[src/rtl/mem_port_arbiter.sv]
// Shares the single memory port between fetch, load and store requesters.
// Accepts one transaction at a time, issues it, and routes the response or a timeout error back.
module mem_port_arbiter #(
  parameter int ADDR_W       = 32,
  parameter int DATA_W       = 32,
  parameter int STARVE_LIMIT = 8,
  parameter int TIMEOUT      = 255
) (
  input  logic              CLK,
  input  logic              RESET,
  input  logic              fetch_req_valid,
  output logic              fetch_req_ready,
  input  logic [ADDR_W-1:0] fetch_req_addr,
  input  logic              read_req_valid,
  output logic              read_req_ready,
  input  logic [ADDR_W-1:0] read_req_addr,
  input  logic              write_req_valid,
  output logic              write_req_ready,
  input  logic [ADDR_W-1:0] write_req_addr,
  input  logic [DATA_W-1:0] write_req_data,
  output logic              fetch_resp_valid,
  output logic [DATA_W-1:0] fetch_resp_data,
  output logic              fetch_resp_err,
  output logic              read_resp_valid,
  output logic [DATA_W-1:0] read_resp_data,
  output logic              read_resp_err,
  output logic              write_resp_valid,
  output logic              write_resp_err,
  output logic              mem_req_valid,
  input  logic              mem_req_ready,
  output logic              mem_req_write,
  output logic [ADDR_W-1:0] mem_req_addr,
  output logic [DATA_W-1:0] mem_req_data,
  input  logic              mem_resp_valid,
  input  logic [DATA_W-1:0] mem_resp_data,
  input  logic              mem_resp_err
);

  localparam int SC_W = $clog2(STARVE_LIMIT) + 1;

  typedef enum logic [1:0] {IDLE, ISSUE, WAIT} state_t;
  typedef enum logic [1:0] {OWN_F = 2'd0, OWN_R = 2'd1, OWN_W = 2'd2} owner_t;

  state_t            state_q, state_d;
  owner_t            owner_q, owner_d;
  logic [ADDR_W-1:0] addr_q, addr_d;
  logic [DATA_W-1:0] data_q, data_d;
  logic              write_q, write_d;
  logic [7:0]        timer_q, timer_d;
  logic [SC_W-1:0]   starve_cnt_q, starve_cnt_d;
  logic [2:0]        resp_valid_q, resp_valid_d;
  logic [DATA_W-1:0] resp_data_q, resp_data_d;
  logic              resp_err_q, resp_err_d;
  logic              fetch_promoted;

  assign fetch_promoted = fetch_req_valid && (starve_cnt_q >= SC_W'(STARVE_LIMIT));

  always_ff @(posedge CLK or posedge RESET) begin
    if (RESET) begin
      state_q      <= IDLE;
      owner_q      <= OWN_F;
      addr_q       <= '0;
      data_q       <= '0;
      write_q      <= 1'b0;
      timer_q      <= '0;
      starve_cnt_q <= '0;
      resp_valid_q <= '0;
      resp_data_q  <= '0;
      resp_err_q   <= 1'b0;
    end else begin
      state_q      <= state_d;
      owner_q      <= owner_d;
      addr_q       <= addr_d;
      data_q       <= data_d;
      write_q      <= write_d;
      timer_q      <= timer_d;
      starve_cnt_q <= starve_cnt_d;
      resp_valid_q <= resp_valid_d;
      resp_data_q  <= resp_data_d;
      resp_err_q   <= resp_err_d;
    end
  end

  always_comb begin
    state_d      = state_q;
    owner_d      = owner_q;
    addr_d       = addr_q;
    data_d       = data_q;
    write_d      = write_q;
    timer_d      = timer_q;
    resp_valid_d = '0;
    resp_data_d  = '0;
    resp_err_d   = 1'b0;

    if (fetch_req_valid && !fetch_req_ready)
      starve_cnt_d = (starve_cnt_q == '1) ? starve_cnt_q : starve_cnt_q + SC_W'(1);
    else
      starve_cnt_d = '0;

    case (state_q)
      IDLE: begin
        if (write_req_ready) begin
          owner_d = OWN_W;
          addr_d  = write_req_addr;
          data_d  = write_req_data;
          write_d = 1'b1;
          state_d = ISSUE;
        end else if (read_req_ready) begin
          owner_d = OWN_R;
          addr_d  = read_req_addr;
          data_d  = '0;
          write_d = 1'b0;
          state_d = ISSUE;
        end else if (fetch_req_ready) begin
          owner_d = OWN_F;
          addr_d  = fetch_req_addr;
          data_d  = '0;
          write_d = 1'b0;
          state_d = ISSUE;
        end
      end
      ISSUE: begin
        if (mem_req_ready) begin
          timer_d = '0;
          state_d = WAIT;
        end
      end
      WAIT: begin
        timer_d = timer_q + 8'd1;
        // A real response takes precedence over a coincident timeout.
        if (mem_resp_valid) begin
          resp_valid_d[owner_q] = 1'b1;
          resp_data_d           = mem_resp_data;
          resp_err_d            = mem_resp_err;
          state_d               = IDLE;
        end else if (timer_q == 8'(TIMEOUT - 1)) begin
          resp_valid_d[owner_q] = 1'b1;
          resp_err_d            = 1'b1;
          state_d               = IDLE;
        end
      end
      default: state_d = IDLE;
    endcase
  end

  // Grant is combinational in IDLE; a promoted fetch overrides the fixed W > R > F order.
  always_comb begin
    fetch_req_ready = 1'b0;
    read_req_ready  = 1'b0;
    write_req_ready = 1'b0;
    if (state_q == IDLE && !RESET) begin
      if (fetch_promoted)       fetch_req_ready = 1'b1;
      else if (write_req_valid) write_req_ready = 1'b1;
      else if (read_req_valid)  read_req_ready  = 1'b1;
      else if (fetch_req_valid) fetch_req_ready = 1'b1;
    end
    mem_req_valid = (state_q == ISSUE);
  end

  assign mem_req_write    = write_q;
  assign mem_req_addr     = addr_q;
  assign mem_req_data     = data_q;

  assign fetch_resp_valid = resp_valid_q[OWN_F];
  assign read_resp_valid  = resp_valid_q[OWN_R];
  assign write_resp_valid = resp_valid_q[OWN_W];
  assign fetch_resp_data  = resp_valid_q[OWN_F] ? resp_data_q : '0;
  assign read_resp_data   = resp_valid_q[OWN_R] ? resp_data_q : '0;
  assign fetch_resp_err   = resp_valid_q[OWN_F] & resp_err_q;
  assign read_resp_err    = resp_valid_q[OWN_R] & resp_err_q;
  assign write_resp_err   = resp_valid_q[OWN_W] & resp_err_q;

endmodule

[config.mk]
export PLATFORM = asap7
export DESIGN_NAME = mem_port_arbiter
export DESIGN_NICKNAME = d
export VERILOG_FILES = /design/src/rtl/mem_port_arbiter.sv
export SDC_FILE = /design/constraint.sdc
export NUM_CORES = 1
export LEC_CHECK = 0
export BUFFER_PORTS_ARGS = -buffer_cell BUFx2_ASAP7_75t_R
export CAP_MARGIN = 20
export CORE_ASPECT_RATIO = 0.7
export CORE_UTILIZATION = 46
export CORNER = BC
export DETAILED_ROUTE_END_ITERATION = 7
export PLACE_DENSITY = 0.79
export SYNTH_ARGS = -nofsm -noshare
export SYNTH_HDL_FRONTEND = slang
export SYNTH_SLANG_ARGS = --single-unit
export TNS_END_PERCENT = 30
[constraint.sdc]
# times in ps, capacitances in fF
create_clock -name CLK -period 325 [get_ports CLK]
set_clock_uncertainty 15 [all_clocks]
set_input_delay 65 -clock CLK [delete_from_list [all_inputs] [get_ports CLK]]
set_output_delay 65 -clock CLK [all_outputs]
set_load 2 [all_outputs]
# Word level (Yosys, flattened, before mapping)

Cells that the tools add are included.

Add/subtract/negate cells: 2
$lt $le $gt $ge: 3
Eq/ne operators: 8
Multiplexer cells: 47
Bitwise gates (word level): 3
Reduce and logical (&&, ||, !) cells: 12

Operators by type and width:

| kind                | count |
|---|---|
| $mux 32             | 10 |
| $mux 1              | 19 |
| $mux 2              | 9 |
| $pmux 8 s2          | 1 |
| $mux 3              | 3 |
| $add 8x1->8 const B | 1 |
| $eq 8x8->1 const B  | 1 |
| $mux 4              | 2 |
| $mux 8              | 1 |
| $pmux 2 s3          | 1 |
| $add 4x1->4 const B | 1 |
| $eq 4x4->1 const B  | 1 |
| $ge 4x4->1 const B  | 1 |
| $logic_and 1x1->1   | 4 |
| $ne 4x4->1 const B  | 1 |
| $reduce_and 2->1    | 2 |
| $and 1x1->1         | 3 |
| $lt 2x3->1 const B  | 1 |
| $ne 3x3->1 const B  | 1 |
| $reduce_and 3->1    | 1 |
| $reduce_bool 3->1   | 1 |
| $demux 1 s2         | 1 |
| $eq 2x1->1 const B  | 1 |
| $eq 2x2->1 const B  | 1 |
| 6 further kinds     | 7 |

Bits in registers: 117
Input bits: 168
Logic and storage cells: 85

# Depth between registers and ports, before layout

Gate-level depths: netlist of the first run.

Word-level depth: 9
Depth in mapped cells: 9

# Least setup slack after synthesis of the first run

OpenSTA, ideal clock, no wires.

Path type: input-to-output
Start point: input fetch_req_valid
End point: output read_req_ready
Arrival: 154.1 ps
Data required time: 245.0 ps
Path slack: 90.9 ps
Cell stages on the path: 4
Buffers on the path: 2
Path through: BUFx2 AO211x2 NOR2x2 BUFx3

Word-level cells in the longest chain between the ends: 3

RTL lines:

| element           | RTL line | source |
|---|---|---|
| start, declared   | 11       | `input logic fetch_req_valid,` |
| $logic_and 1x1->1 | 56       | `assign fetch_promoted = fetch_req_valid && (starve_cnt_q >= SC_W'(STARVE_LIMIT));` |
| $mux 1            | 152      | `if (fetch_promoted) fetch_req_ready = 1'b1;` |
| $mux 1            | 151      | `if (state_q == IDLE && !RESET) begin` |
| end, declared     | 15       | `output logic read_req_ready,` |

Every way passes these cells.

# Worst setup path after layout of the first run

Start point: register starve_cnt_q[3]
End point: output read_req_ready

Word-level cells in the longest chain between the ends: 4

RTL lines:

| element                | RTL line | source |
|---|---|---|
| start, declared        | 50       | `logic [SC_W-1:0] starve_cnt_q, starve_cnt_d;` |
| start signal, assigned | 77       | `starve_cnt_q <= starve_cnt_d;` |
| $ge 4x4->1             | 56       |  |
| $logic_and 1x1->1      | 56       |  |
| $mux 1                 | 152      |  |
| $mux 1                 | 151      |  |

Every way passes these cells.

==> results.py, run 1 <==
metrics = {
    "sta": {
        "maxSlewViolCount": 0,
        "minimum_clock_period_after_layout_ps": 305.6,
        "max_freq_mhz": 3273,
        "setup_viol": 0,
        "timing.max_slew.rel_slack": 0.5004,
        "timing_hold_violations_final": 0,
        "tightestPinTransition_ps": 159.9,
        "setup-tns-final_ps": 0,
        "worst_setup_margin_ps": 19.44,
        "grt_setup_unrepaired": "false",
        "min_period_over_period": 0.9402,
        "final.hold.worst_slack_ps": 2.407,
    },
    "worst_setup_path": {
        "crit_path_max_fanout": 16,
        "cp.required_ps": 245,
        "worst_ep_arrival_time_ps": 226,
        "path_class": "flip-flop to output pin",
        "reg2reg_slack_ps": 55,
        "startpoint_type": "flip-flop",
        "crit_path_end_kind": "output pin",
    },
    "routing": {
        "route.m3.wl_um": 935,
        "post_drt_wl_per_cell_um": 1.997,
        "drt.antenna.violating_nets": 0,
        "detailroute.via_count": 7440,
        "drc": 0,
        "drt_first_pass_iters": 4,
        "drt-m2-wl_um": 813,
        "wl_mm": 2.304,
        "routed-wl-m4_um": 384,
        "detailed_route_vias_per_instance": 6.447,
        "drt_iter0_drc": 159,
    },
    "clock_tree": {
        "clkSlewWorstSetupHoldPaths_ps": 12,
        "cts_buffer_depth": 2,
        "clk_latency_ps": 62,
        "tritoncts_clock_tree": "done",
        "htreeDepth": 4,
        "cts-resized-gates": 0,
        "cts_sinks": 116,
        "ctsRootBufferMaster": "BUFx4",
        "cts_buffers": 17,
    },
    "min_path": {
        "min_path_type": "input pin to flip-flop",
    },
    "floorplanning": {
        "die_x_um": 18.65,
        "design.die.area_um2": 254.6,
        "chipHeight_um": 13.65,
        "fp.coreArea_um2": 188.0,
        "initial_core_utilization": 0.4748,
        "number_of_rows_in_the_core_area": 42,
        "floorplan.io_pins": 307,
    },
    "grt": {
        "number_of_global_route_vias_before_repair": 6965,
        "grt_util_all_layers": 0.1101,
        "grt_first_pass_wirelength_mm": 3.546,
        "grt_start_max_net_pins": 66,
        "grt.overflow.total": 0,
    },
    "synth": {
        "yosys_warnings": 1,
        "number_of_instances_in_the_synthesized_netlist": 605,
        "synthDominantCellAreaShare": 0.4926,
        "synth_top_cells_by_area": "DFFASRHQNx1, NOR2x1, AOI211x1",
        "post_synth.cell_area_avg_um2": 0.1475,
        "synth_top_area_cell": "DFFASRHQNx1",
        "yosysUniqueCellTypes": 29,
        "postSynthRegisterBits": 116,
        "yosysSeqAreaShare": 0.4926,
        "syn-cell-area_um2": 89.26,
    },
    "pwr": {
        "vdd_drop_max_mv": 12.01,
        "power.total_uw": 2351,
        "power_density_nw_per_um2": 18810,
        "p_leak_uw": 0.05280,
    },
    "place": {
        "post-place-ws_ps": 72.38,
        "gp_congestion": 0.5735,
        "detailed_place_hpwl_mm": 1.763,
        "numPlacedInstances": 1077,
        "io_buffer_count": 306,
    },
    "job": {
        "cap_violations": 0,
    },
    "finish": {
        "layout.nets": 1225,
        "n_antenna_cell": 0,
        "layout.cells.non_filler": 1154,
        "proportion_of_layout_cells_with_a_drive_suffix_above_1": 0.4224,
        "area.growth.synth_to_final_pct": 40.05,
    },
    "run_status": {
        "run_status": "finished clean",
    },
}
-- cells in the mapped netlist, drive strengths merged --
cell type	count
AO211	1
OR5	1
AOI211	33
AO22	32
BUF	47
AO21	41
AND4	2
INV	117
OA211	4
TIEHI	1
OR3	5
AND2	4
NAND2	4
OA21	37
NOR3	1
AND3	41
OR4	4
OAI21	4
NOR2	73
OR2	4
OAI22	32
DFFASRHQN	116
XOR2	1
-- metrics by stage --
step	utilization	instance area, um2
2_1_floorplan	-	94.29
3_3_place_gp	0.6184	116.2
3_5_place_dp	0.6184	116.2
4_1_cts	0.6602	124.1
5_1_grt	0.6650	125.0
6_report	0.6650	125.0
-- report_power, final --
part / switching (uW) / internal (uW)
clock: 254 / 362
combinational: 521 / 414
sequential: 117 / 683
-- layout make-up --
type	count	area [um2]
clock buffers	20	3.951
clock inverters	12	1.516
fillers	993	62.99
inverters	117	5.132
multi-input cells	324	35.85
flip-flops and latches	116	43.97
well taps	84	2.449
tie cells	116	5.074
repair buffers	365	27.06
-- state kept, by name (all words and copies together), names as in the netlist --
name	cells
state_q	2
starve_cnt_q	4
resp_valid_q	3
owner_q	2
mem_req_addr	32
resp_data_q	32
mem_req_data	32
timer_q	8
resp_err_q	1
-- cell usage in the layout (no fill, tap or decap), types with 3 or more instances in the layout --
master and n:
BUFx2 350, INVx1 116, DFFASRHQNx1 116, TIEHIx1 116
NOR2x1 71, AO21x1 41, AND3x1 41, OA21x2 37
AOI211x1 33, AO22x1 32, OAI22x1 32, BUFx10 16
BUFx3 11, OR3x1 5, OA211x2 4, OR2x2 4
OAI21x1 4, OR4x1 4, AND2x2 4, INVx4 4
BUFx6f 4, NAND2x1 3, INVx3 3, INVx5 3
-- per-layer routing --
| metal | GRT usage | share of wire |
|---|---|---|
| M6 | 0 | 0 |
| M2 | 0.2563 | 0.35 |
| M5 | 0.04860 | 0.074 |
| M4 | 0.06161 | 0.17 |
| M7 | 0 | 0 |
| M3 | 0.1837 | 0.41 |
-- worst max-delay path, cell delays in order (launching register included) --
cell	delay [ps]
DFFASRHQNx1	57
INVx1	19
AO211x2	29
NOR2x2	27
BUFx2	27
-- final timing paths --
kind                                    endpoint               from  cells after the start
worst max-delay path              read_req_ready    starve_cnt_q[3]                      4
min in group asynchronous             timer_q[0]              RESET                      3
worst min-delay path             mem_req_data[7]  write_req_data[7]                      2
worst max register to register   mem_req_addr[6]         state_q[0]                      6
worst min register to register  mem_req_addr[12]   mem_req_addr[12]                      1
max in group asynchronous        mem_req_data[1]              RESET                      4
-- kinds of logic (layout without fill, tap and decap cells) --
kind of cell              after synthesis  after routing  share of synthesized area
AOI/OAI and AO/OA                     184            184                     0.2596
buffers and inverters                 164            514                     0.1052
and+or+nand+nor                       139            139                     0.1403
DFF                                   116            116                     0.4926
other                                   1            116                  0.0004900
xor gates and xnor gates                1              1                   0.001797
-- repair_timing --
action | in CTS | in global routing
hold buffers | 33 | 11
endpoints found under the hold margin | 42 | 11
endpoints found under the setup margin | 0 | 1
setup buffers | 0 | 1
Note: power is estimated with default switching activity, not from simulation.
==> run 2, diff against run 1 <==
- PLACE_DENSITY: 0.79 -> 0.78
==> run 2 against run 1 <==
Non-clock buffer count increased by 9. Power grew 0.70%. Largest cell class unchanged. First-iteration DRC count increased by 37%. Sequential power about the same. Die area is the same. Critical path type unchanged. Register-to-register slack improved by 28 ps.
==> results.py, run 2 (synthesis results as in run 1) <==
metrics = {
    "sta": {
        "grt_setup_unrepaired": "false",
        "min_period_over_period": 0.9319,
        "timing_hold_violations_final": 0,
        "tightestPinTransition_ps": 148.2,
        "maxSlewViolCount": 0,
        "setup_viol": 0,
        "setup-tns-final_ps": 0,
        "minimum_clock_period_after_layout_ps": 302.9,
        "timing.max_slew.rel_slack": 0.5368,
        "max_freq_mhz": 3302,
    },
    "place": {
        "detailed_place_hpwl_mm": 1.762,
        "gp_congestion": 0.5905,
        "numPlacedInstances": 1077,
        "io_buffer_count": 306,
    },
    "worst_setup_path": {
        "startpoint_type": "flip-flop",
        "crit_path_end_kind": "output pin",
        "crit_path_max_fanout": 16,
        "path_class": "flip-flop to output pin",
        "worst_ep_arrival_time_ps": 223,
        "reg2reg_slack_ps": 83,
        "cp.required_ps": 245,
    },
    "pwr": {
        "power_switching_uw": 899.1,
        "pwr-share-clk": 0.261,
        "seq_power_share": 0.337,
        "power.share.combinational": 0.402,
        "p_int_uw": 1468,
        "power.total_uw": 2367,
        "p_leak_uw": 0.05347,
        "vdd_drop_max_mv": 10.57,
        "power_density_nw_per_um2": 18850,
        "p_sw_frac": 0.3798,
    },
    "routing": {
        "drc": 0,
        "maxUsedRoutingLayer": "M5",
        "detailed_route_vias_per_instance": 6.523,
        "drt.antenna.violating_nets": 0,
        "detailroute.via_count": 7586,
        "post_drt_wl_per_cell_um": 2.018,
        "wl_mm": 2.347,
        "drt_iter0_drc": 218,
        "drt_first_pass_iters": 4,
        "route.m3.wl_mm": 1.001,
        "drt-m2-wl_um": 774,
        "routed-wl-m4_um": 417,
    },
    "finish": {
        "layout.nets": 1234,
        "area.growth.synth_to_final_pct": 40.67,
        "mostFrequentLayoutCell": "BUFx2",
        "proportion_of_layout_cells_with_a_drive_suffix_above_1": 0.4272,
        "n_antenna_cell": 0,
        "layout.cells.non_filler": 1163,
        "final_cell_mix": "BUFx2, INVx1, DFFASRHQNx1, TIEHIx1, NOR2x1",
        "final_core_util": 0.6679,
    },
    "clock_tree": {
        "tritoncts_clock_tree": "done",
        "ctsRootBufferMaster": "BUFx4",
        "cts_sinks": 116,
        "clkSlewWorstSetupHoldPaths_ps": 11,
        "htreeDepth": 4,
        "clk_latency_ps": 60,
        "cts_buffer_depth": 2,
        "cts_buffers": 17,
    },
    "floorplanning": {
        "floorplan.io_pins": 307,
        "die_x_um": 18.65,
        "chipHeight_um": 13.65,
        "fp.coreArea_um2": 188.0,
        "initial_core_utilization": 0.4748,
        "number_of_rows_in_the_core_area": 42,
        "design.die.area_um2": 254.6,
    },
    "grt": {
        "number_of_global_route_vias_before_repair": 7154,
        "grt_util_all_layers": 0.1117,
        "grt_start_max_net_pins": 67,
        "grt_first_pass_wirelength_mm": 3.608,
        "grt.overflow.total": 0,
    },
    "job": {
        "cap_violations": 0,
    },
    "min_path": {
        "min_path_type": "input pin to flip-flop",
    },
    "run_status": {
        "run_status": "finished clean",
    },
}
==> run 2: cell types whose count changed in the layout (fill, tap and decap cells not counted), sizes merged <==
cell / before / now
BUF: 385 / 394
CKINVDC: 2 / 1
INV: 127 / 128
==> run 2: through the flow <==
| step | area, um2 | hold WS [ps] | setup WS, ps |
|---|---|---|---|
| after floorplan | 94.29 | 22.30 | 30.29 |
| after global placement | 116.3 | 23.54 | 73.51 |
| after detailed placement | 116.3 | 23.56 | 71.78 |
| after CTS | 124.1 | 0.3320 | 6.136 |
| after global routing | 125.6 | 0.1914 | 12.03 |
| final | 125.6 | 2.960 | 22.14 |
==> run 2: critical path, stage by stage, from the launching register on <==
cell	delay, ps
DFFASRHQNx1	57
INVx1	17
AO211x2	28
NOR2x2	27
BUFx2	27
==> run 2: worst paths after layout <==
| kind | start | endpoint | cells past startpoint |
|---|---|---|---|
| max in group asynchronous | RESET | mem_req_data[28] | 4 |
| min in group asynchronous | RESET | starve_cnt_q[2] | 3 |
| worst min register to register | mem_req_addr[4] | mem_req_addr[4] | 1 |
| worst min-delay path | write_req_data[13] | mem_req_data[13] | 2 |
| worst max register to register | state_q[0] | mem_req_addr[6] | 6 |
| worst max-delay path | starve_cnt_q[3] | read_req_ready | 4 |
==> run 2: routing by layer <==
metal	GRT usage	vias up
M5	0.04296	0
M6	0	0
M4	0.06238	182
M1	-	2815
M3	0.1974	702
M7	0	-
M2	0.2526	3887
==> run 2: power by group through the flow <==
| stage | logic (uW) | registers [uW] | clock network (uW) |
|---|---|---|---|
| floorplan | 679 | 796 | 0 |
| global route | 997 | 807 | 641 |
| CTS | 927 | 806 | 622 |
| global placement | 907 | 811 | 0 |
| finish | 952 | 798 | 617 |
| detailed placement | 914 | 814 | 0 |
==> run 2: cell type report <==
cell class / instances / area [um2]
Multi-Input combinational cell: 324 / 35.85
Sequential cell: 116 / 43.97
Inverter: 117 / 5.132
Clock buffer: 20 / 3.907
Tie cell: 116 / 5.074
Fill cell: 976 / 62.43
Tap cell: 84 / 2.449
Timing Repair Buffer: 374 / 27.83
Clock inverter: 12 / 1.341
==> run 2: repair_timing <==
| item | in CTS | in global routing |
|---|---|---|
| hold endpoints to repair | 38 | 14 |
| setup endpoints to repair | 0 | 1 |
| hold buffers | 35 | 14 |
| setup buffers | 0 | 5 |
| resized for setup | 0 | 0 |
